File: config.mk
export PLATFORM = ihp-sg13g2
export DESIGN_NAME = mux_rr_arbiter
export DESIGN_NICKNAME = d
export VERILOG_FILES = /design/src/rtl/mux_rr_arbiter.sv
export SDC_FILE = /design/constraint.sdc
export NUM_CORES = 1
export LEC_CHECK = 0
export BUFFER_PORTS_ARGS = -buffer_cell sg13g2_buf_4
export CAP_MARGIN = 5
export CELL_PAD_IN_SITES_DETAIL_PLACEMENT = 0
export CELL_PAD_IN_SITES_GLOBAL_PLACEMENT = 2
export CORE_ASPECT_RATIO = 1.1
export CORE_UTILIZATION = 32
export CTS_CLUSTER_SIZE = 7
export DETAILED_ROUTE_END_ITERATION = 12
export PLACE_DENSITY = 0.82
export SYNTH_ARGS = -nofsm -noshare
export SYNTH_HDL_FRONTEND = slang
export SYNTH_SLANG_ARGS = --single-unit
File: constraint.sdc
create_clock -name clk -period 0.9 [get_ports clk]
set_input_delay 0.135 -clock clk [delete_from_list [all_inputs] [get_ports clk]]
set_output_delay 0.135 -clock clk [all_outputs]
set_load 0.03 [all_outputs]
File: src/rtl/mux_rr_arbiter.sv
// Round-robin arbiter for four requesters sharing one registered mux output.
// Grants are bounded by MAX_HOLD cycles and separated by a one-cycle dead slot.
module mux_rr_arbiter #(
  parameter int DATA_W   = 1,
  parameter int MAX_HOLD = 4
) (
  input  logic                  clk,
  input  logic                  rst,
  input  logic                  en,
  input  logic [3:0]            req,
  input  logic [4*DATA_W-1:0]   din,
  output logic [3:0]            gnt,
  output logic [1:0]            sel,
  output logic [DATA_W-1:0]     y,
  output logic                  y_valid,
  output logic                  busy
);

  typedef enum logic [1:0] {
    IDLE    = 2'd0,
    GRANT   = 2'd1,
    RELEASE = 2'd2
  } state_t;

  localparam logic [3:0] HOLD_LAST = 4'(MAX_HOLD - 1);

  state_t              state_r, state_s;
  logic [1:0]          ptr_r, ptr_s;
  logic [3:0]          hold_cnt_r, hold_s;
  logic [3:0]          gnt_s;
  logic [1:0]          sel_s;
  logic [DATA_W-1:0]   y_s, lane_s;
  logic                yv_s, busy_s;
  logic [2:0]          pick_s;

  // Returns {found, index}; search starts just after the last served requester.
  function automatic logic [2:0] rr_pick(input logic [3:0] r, input logic [1:0] p);
    logic [2:0] res;
    logic [1:0] idx;
    res = 3'b000;
    for (int k = 1; k <= 4; k++) begin
      idx = p + 2'(k);
      if (!res[2] && r[idx]) begin
        res = {1'b1, idx};
      end else begin
        res = res;
      end
    end
    return res;
  endfunction

  function automatic logic [3:0] onehot(input logic [1:0] i);
    return 4'b0001 << i;
  endfunction

  assign lane_s = din[int'(sel)*DATA_W +: DATA_W];
  assign pick_s = rr_pick(req, ptr_r);

  // Next-state and next-output decode.
  always_comb begin
    state_s = state_r;
    ptr_s   = ptr_r;
    hold_s  = hold_cnt_r;
    gnt_s   = gnt;
    sel_s   = sel;
    y_s     = y;
    yv_s    = 1'b0;
    case (state_r)
      IDLE, RELEASE: begin
        if (en && pick_s[2]) begin
          state_s = GRANT;
          gnt_s   = onehot(pick_s[1:0]);
          sel_s   = pick_s[1:0];
          hold_s  = 4'd0;
        end else begin
          state_s = IDLE;
          gnt_s   = 4'd0;
        end
      end
      GRANT: begin
        // A dropped request, disable and hold expiry all collapse into one exit.
        if (!req[sel] || !en || (hold_cnt_r == HOLD_LAST)) begin
          state_s = RELEASE;
          gnt_s   = 4'd0;
          ptr_s   = sel;
          yv_s    = 1'b0;
        end else begin
          hold_s  = hold_cnt_r + 4'd1;
          y_s     = lane_s;
          yv_s    = req[sel];
        end
      end
      default: begin
        state_s = IDLE;
        gnt_s   = 4'd0;
      end
    endcase
    busy_s = (state_s == GRANT);
  end

  // State and registered outputs.
  always_ff @(posedge clk or posedge rst) begin
    if (rst) begin
      state_r    <= IDLE;
      ptr_r      <= 2'd3;
      hold_cnt_r <= 4'd0;
      gnt        <= 4'd0;
      sel        <= 2'd0;
      y          <= '0;
      y_valid    <= 1'b0;
      busy       <= 1'b0;
    end else begin
      state_r    <= state_s;
      ptr_r      <= ptr_s;
      hold_cnt_r <= hold_s;
      gnt        <= gnt_s;
      sel        <= sel_s;
      y          <= y_s;
      y_valid    <= yv_s;
      busy       <= busy_s;
    end
  end

endmodule
# == Word-level counts from Yosys, hierarchy flattened ==
# Cells that the tools add are included.
# totals
reg_bits,17
output_inout_bits,9
wordCells,70
# op_classes
addsub,4
order_cmp,5
eq_ne,7
n_shift,2
muxes,25
bitwise_logic,1
n_reduce_logical,18
# op_table
operator,n
4-bit two-way mux,4
4-bit one-hot mux with 2 select lines,2
2-bit by 3-bit < comparator with 1-bit output (second input constant),5
3-bit two-way mux,4
1-bit binary-select mux with 2-bit select,5
1-bit two-way mux,8
2-bit inequality test (second input constant),3
2-bit AND reduction,3
1-bit zero test,5
2-bit adder (second input constant),2
4-bit by 1-bit adder with 4-bit output (second input constant),1
2-bit by 1-bit == test with 1-bit output (second input constant),2
4-bit by 2-bit == test with 1-bit output (second input constant),1
1-bit logical AND,4
2-bit one-hot mux with 2 select lines,1
4-bit by 3-bit indexed part select with 1-bit output,1
1-bit by 2-bit << shifter with 4-bit output (first input constant),1
3-bit AND reduction,1
2-bit by 1-bit adder with 2-bit output (second input constant),1
2-bit == test (second input constant),1
2-bit zero test,1
1-bit logical OR,2
2-bit two-way mux,1
2-bit nonzero test,1
other kinds (2),2

# == Longest topological paths before layout ==
# Gate-level depths: netlist (run 1).
# logic_depth
word_depth,17
ltp_mapped,5
depth_no_buf,4

# == Least setup slack after synthesis (run 1) ==
# No wires, ideal clock.
# synth_path
path_kind,register to register
from,reg sel[0]
to,reg ptr_r[1]
arrival_ps,985
t_required_ps,778
path_slack_ps,-207
path_stages_with_launch,4
path_buffers,0
synth_period_minus_slack_ps,1107
cell_sequence,dfrbpq_1 -> mux4_1 -> a21oi_1 -> mux2_1
# synth_via
elab_chain_len,6
# synth_lines
item,line_no,text
"start, declared",13,"output logic [1:0] sel,"
"start signal, assigned",117,sel <= sel_s;
1-bit binary-select mux with 2-bit select,82,if (!req[sel] || !en || (hold_cnt_r == HOLD_LAST)) begin
1-bit two-way mux (not written as such),82,
1-bit zero test,82,
1-bit logical OR (2 in series),82,
2-bit AND reduction (no line),n/a,
"end signal, assigned",114,ptr_r <= ptr_s;
"end, declared",28,"logic [1:0] ptr_r, ptr_s;"
# No other way between the ends. The select of a mux whose other input is x is not followed.
# A chain may end at the register's enable or synchronous reset.

# == Worst setup path in the final report (run 1) ==
# layout_path
from,reg sel[0]
to,reg hold_cnt_r[0]
# layout_via
elab_chain_len,7
# layout_lines
item,line_no,text
1-bit binary-select mux with 2-bit select,82,
1-bit two-way mux (not written as such),82,
1-bit zero test,82,
1-bit logical OR (2 in series),82,
2-bit inequality test (no line),n/a,
3-bit AND reduction (no line),n/a,
"end signal, assigned",115,hold_cnt_r <= hold_s;
"end, declared",29,"logic [3:0] hold_cnt_r, hold_s;"
# No other way between the ends. The select of a mux whose other input is x is not followed.

==> impl_metrics.json, run 1 <==
{
  "tightest_slew_ps": 168.3,
  "ys_seq_area_share_pct": 51.61,
  "gr-usage-all-layers_pct": 4.499,
  "startpoint_type": "flip-flop",
  "multi_input_area_um2": 669.5,
  "yosys_warnings": 1,
  "postSynthRegisterBits": 16,
  "antennaDiodeCount": 0,
  "numCtsBuffers": 5,
  "fmax_mhz": 1010,
  "vias_per_cell": 5.538,
  "finalMaxSlewViolations": 0,
  "relSlewSlack_pct": 93.29,
  "cts_root_buf": "buf_2",
  "first_pass_iters": 4,
  "cts_htree_levels": 2,
  "nNetsFinal": 153,
  "routedWlPerCell_um": 21.14,
  "synth_cell_types": 22,
  "wl_um": 3023,
  "clk_pin_slew_ps": 50,
  "die_h_um": 107.3,
  "dieArea_um2": 10800,
  "drc_errors": 0,
  "period_share_pct": 110.0,
  "arrival_ps": 1060,
  "final_common_cell": "buf_1",
  "die_w_um": 100.7,
  "drv_cap": 0,
  "initialDrtViolationCount": 49,
  "end_kind": "flip-flop",
  "p_leak_nw": 156.1,
  "ant_nets": 0,
  "grt_max_degree": 9,
  "outcome": "complete, but fails checks",
  "fanout_violations": 0,
  "post-route-util_pct": 48.33,
  "synthCells": 86,
  "hp-class": "in2async",
  "min_period_ps": 990.0,
  "violations": "negative setup slack",
  "ff_latch_area_um2": 787.5,
  "avgSynthCellArea_um2": 17.66,
  "rows": 18,
  "layout_common_cells": "28 x buf_1, 20 x buf_4, 14 x dfrbpq_1",
  "vias": 792,
  "grt_pass1_vias": 811,
  "cts_sinks": 16,
  "synth_nets": 97,
  "final-hold-violation-count": 0,
  "clock_skew_ps": 2.613,
  "synth_area_leader_cell": "dfrbpq_1",
  "antenna_found_initial": 0,
  "insertion_delay_ps": 190,
  "initial_core_util_pct": 34.19,
  "finalSetupViolCount": 13,
  "io-pin-count": 20,
  "synth_area_um2": 1519,
  "dp_hpwl_um": 2441,
  "peakVddDrop_mv": 9.247,
  "instances_no_fill": 143,
  "hold_ws_ps": 277.2,
  "tns_ps": -637.7,
  "grt_pass1_wl_um": 5011,
  "nFillCells": 272,
  "core-area_um2": 4442,
  "placed_cells": 130,
  "layout_setup_ws_ps": -90.03,
  "syn_to_final_growth_pct": 41.34,
  "drive_above_1_share_pct": 27.27,
  "grt_overflow": 0,
  "rsz0062_at_grt": "true",
  "clockBufferDepth": 2,
  "cellPowerDensity_nw_per_um2": 1189,
  "yosysTopAreaCellShare_pct": 51.61,
  "path_class": "reg2reg",
  "synthTopCellsByArea": "dfrbpq_1 52%, mux2_1 7.2%, o21ai_1 6.0%",
  "cp.required_ps": 970,
  "cts_tree": "done",
  "portBuffers": 19,
  "worstPathMaxFanout": 6,
  "place.gp.congestion": 0.4744,
  "tapCellCount": 0
}
## layout make-up
cell class	count	area share [%]
Timing Repair Buffer	50	25.44
Clock buffer	8	3.128
Multi-Input combinational cell	56	31.19
Sequential cell	16	36.69
Inverter	13	3.550
## stage by stage
step                      instance area [um2]  power, W  setup WS [ps]
after detailed placement                 2007  0.002220         -53.65
after global placement                   2007  0.002202         -35.91
after CTS                                2074  0.002529         -65.89
after global routing                     2146  0.002709         -148.7
after floorplan                          1526  0.001842         -98.26
final                                    2146  0.002553         -90.03
## synthesized netlist by cell type
cell type   n
and4_1      1
inv_1      13
nor2_1      6
dfrbpq_1   16
nand2b_1    1
mux2_1      6
nor2b_2     1
nand2_1     3
and3_1      2
buf_2       1
a21o_1      1
a21oi_2     1
or4_1       2
nor2b_1     2
or2_1       1
nand4_1     6
a21oi_1     3
mux4_1      2
nand3_1     4
o21ai_1    10
nand3b_1    1
and2_1      3
## worst max-delay path, cell delays in order, from the launching register on
cell and delay [ps]:
dfrbpq_2 210, mux4_1 320, nand3_1 80, buf_4 110, mux2_1 150
## routing by layer
layer | up-vias | part of all wire [%] | wire length (um) | track usage, %
Metal1 | 430 | - | - | -
Metal2 | 345 | 53 | 1609 | 10.88
Metal3 | 17 | 45 | 1353 | 7.495
Metal4 | 0 | 2.0 | 59 | 0
Metal5 | - | 0 | 0 | 0
## worst paths after layout
check	start	endpoint	slack [ps]	cells after the start
hold reg to reg	gnt[3]$_DFFE_PP0P_	gnt[3]$_DFFE_PP0P_	300	2
hold / removal	rst	y_valid$_DFF_PP0_	280	2
setup reg to reg	sel[0]$_DFFE_PP0P_	hold_cnt_r[0]$_DFFE_PP0P_	-90	4
max in group asynchronous	rst	ptr_r[0]$_DFFE_PP1P_	450	3
min in group clk	gnt[3]$_DFFE_PP0P_	gnt[3]$_DFFE_PP0P_	300	2
setup / recovery	sel[0]$_DFFE_PP0P_	hold_cnt_r[0]$_DFFE_PP0P_	-90	4
## logic make-up (layout without fill, tap and decap cells)
kind of cell / Yosys count / in the layout / share of synthesized area (%)
AO/OA/AOI/OAI: 15 / 15 / 9.558
AND/OR/NAND/NOR: 33 / 33 / 21.39
buffers and inverters: 14 / 71 / 5.257
flip-flops: 16 / 16 / 51.61
multiplexers: 8 / 8 / 12.19
## flip-flops by register name, summed over array words and instances, names as in the netlist
| name | cells |
|---|---|
| ptr_r | 2 |
| sel | 2 |
| hold_cnt_r | 4 |
| y | 1 |
| gnt | 4 |
| state_r | 2 |
| y_valid | 1 |
## power by group
group          total, W  internal [W]  switching [W]
sequential      0.00134       0.00125      0.0000954
clock          0.000313      0.000147       0.000165
combinational  0.000899      0.000459       0.000440
total           0.00255       0.00185       0.000700
## timing repair
| item | CTS | global route |
|---|---|---|
| pin swaps | 0 | 5 |
| endpoints found under the setup margin | 13 | 14 |
| setup buffers | 1 | 6 |
| resized for setup | 0 | 8 |
| hold buffers | 0 | 0 |
| hold endpoints to repair | 0 | 0 |
(Power assumes the default switching activity.)
==> inputs of run 2 (changes only) <==
Settings changed: TNS_END_PERCENT set to 30.
==> run 2 against run 1 <==
  * The flow still finishes with violations (negative setup slack)
  * First-iteration DRC count down 22%
  * Setup slack better by 11 ps
  * Register-to-register slack about the same
  * Via count down 4.3%
  * Critical path depth unchanged
  * Clock skew up 4.6 ps
  * Clock-buffer cell count unchanged
  * Highest routed layer unchanged
==> impl_metrics.json, run 2 (synthesis gave the netlist of run 1 again) <==
{
  "final-hold-violation-count": 0,
  "fmax_mhz": 1022,
  "cts_tree": "done",
  "arrival_ps": 1050,
  "core-area_um2": 4442,
  "tapCellCount": 0,
  "io-pin-count": 20,
  "clockBufferDepth": 2,
  "die_w_um": 100.7,
  "vias_per_cell": 5.615,
  "numCtsBuffers": 5,
  "hp-class": "in2async",
  "rrSetupSlack_ps": -80,
  "dieArea_um2": 10800,
  "pwr-share-clk_pct": 12.4,
  "grt_use_metal3_pct": 7.706,
  "startpoint_type": "flip-flop",
  "initial_core_util_pct": 34.19,
  "rsz0062_at_grt": "true",
  "routedWlPerCell_um": 22.56,
  "path_class": "reg2reg",
  "place.gp.congestion": 0.4755,
  "peakVddDrop_mv": 7.135,
  "crit_start": "sel[0]$_DFFE_PP0P_",
  "metal4_usage_pct": 0,
  "reg_top3": "gnt (4), hold_cnt_r (4)",
  "finalSetupViolCount": 13,
  "tightest_slew_ps": 157.3,
  "tns_ps": -684.1,
  "cts_root_buf": "buf_2",
  "cts_sinks": 16,
  "initialDrtViolationCount": 38,
  "finalMaxSlewViolations": 0,
  "swShare_pct": 27.67,
  "syn_to_final_growth_pct": 35.60,
  "outcome": "complete, but fails checks",
  "cellPowerDensity_nw_per_um2": 1225,
  "first_pass_iters": 3,
  "layout_common_cells": "22 x buf_4, 20 x buf_1, 15 x dfrbpq_1",
  "final_common_cell": "buf_4",
  "antenna_found_initial": 0,
  "end_kind": "flip-flop",
  "grt_overflow": 0,
  "seqPwrFrac_pct": 53.1,
  "r2r_end": "y$_DFFE_PP0P_",
  "period_share_pct": 108.7,
  "insertion_delay_ps": 190,
  "r2r-start": "sel[0]$_DFFE_PP0P_",
  "relSlewSlack_pct": 93.73,
  "grt_pass1_vias": 846,
  "worstPathMaxFanout": 6,
  "cp.required_ps": 970,
  "drive_above_1_share_pct": 27.41,
  "finalPower_w": 0.002523,
  "ant_nets": 0,
  "p_sw_w": 0.0006982,
  "portBuffers": 19,
  "violations": "negative setup slack",
  "clock_skew_ps": 7.197,
  "die_h_um": 107.3,
  "internal_power_w": 0.001824,
  "crit_end": "y$_DFFE_PP0P_",
  "p_leak_nw": 160.5,
  "min_period_ps": 978.5,
  "hold_ws_ps": 205.3,
  "gr-usage-all-layers_pct": 4.559,
  "wl_um": 3046,
  "vias": 758,
  "antennaDiodeCount": 0,
  "use_metal2_pct": 10.88,
  "clk_pin_slew_ps": 60,
  "grt_max_degree": 8,
  "dp_hpwl_um": 2377,
  "layout_setup_ws_ps": -78.53,
  "drc_errors": 0,
  "cts_htree_levels": 2,
  "rows": 18,
  "grt_pass1_wl_um": 5040,
  "busiest_layer": "Metal2",
  "nNetsFinal": 145,
  "r2r_cells": 4,
  "combPwrFrac_pct": 34.5,
  "fanout_violations": 0,
  "drv_cap": 0
}
[run 2: worst min-delay path by stage]
stage / end / cells after the start / slack, ps
3_5_place_dp: gnt[3]$_DFFE_PP0P_ / 2 / 300
5_1_grt: hold_cnt_r[2]$_DFFE_PP0P_ / 2 / 180
4_1_cts: hold_cnt_r[2]$_DFFE_PP0P_ / 2 / 200
2_1_floorplan: hold_cnt_r[3]$_DFFE_PP0P_ / 3 / 310
6_report: hold_cnt_r[2]$_DFFE_PP0P_ / 2 / 210
3_3_place_gp: gnt[2]$_DFFE_PP0P_ / 2 / 290
[run 2: area by class of cell]
cell class / count / area, um2
repair buffers: 42 / 469.9
clock buffers: 8 / 67.13
fillers: 274 / 2382
multi-input cells: 56 / 665.9
flip-flops and latches: 16 / 785.6
inverters: 13 / 70.76
[run 2: per-layer routing]
metal / vias up / routed length, um
Metal1: 412 / -
Metal2: 342 / 1595
Metal3: 4 / 1434
Metal4: 0 / 16
Metal5: - / 0
[run 2: per-stage QoR]
stage	util [%]	instances	area (um2)	setup slack, ps
6_report	46.36	135	2059	-78.53
5_1_grt	46.36	135	2059	-129.0
4_1_cts	46.24	135	2054	-73.99
3_5_place_dp	44.53	126	1978	-59.09
3_3_place_gp	44.53	126	1978	-48.25
2_1_floorplan	-	86	1526	-99.31
[run 2: critical path, cell delays in order, from the launching register on]
cell	delay, ps
dfrbpq_2	210
mux4_1	320
nand3_1	70
buf_4	110
mux2_1	150
[run 2: repair_timing]
| item | CTS | global route |
|---|---|---|
| endpoints found under the setup margin | 11 | 15 |
| pin swaps | 1 | 1 |
| gates resized for setup | 1 | 3 |
| cloned | 0 | 0 |
| hold buffers | 0 | 0 |
| setup buffers | 2 | 0 |
[run 2: power by group through the flow]
stage | registers (W) | logic, W | clock network [W]
2_1_floorplan | 0.00145 | 0.000387 | 0
3_3_place_gp | 0.00135 | 0.000856 | 0
3_5_place_dp | 0.00136 | 0.000857 | 0
4_1_cts | 0.00134 | 0.000868 | 0.000322
5_1_grt | 0.00136 | 0.000945 | 0.000363
6_report | 0.00134 | 0.000870 | 0.000312
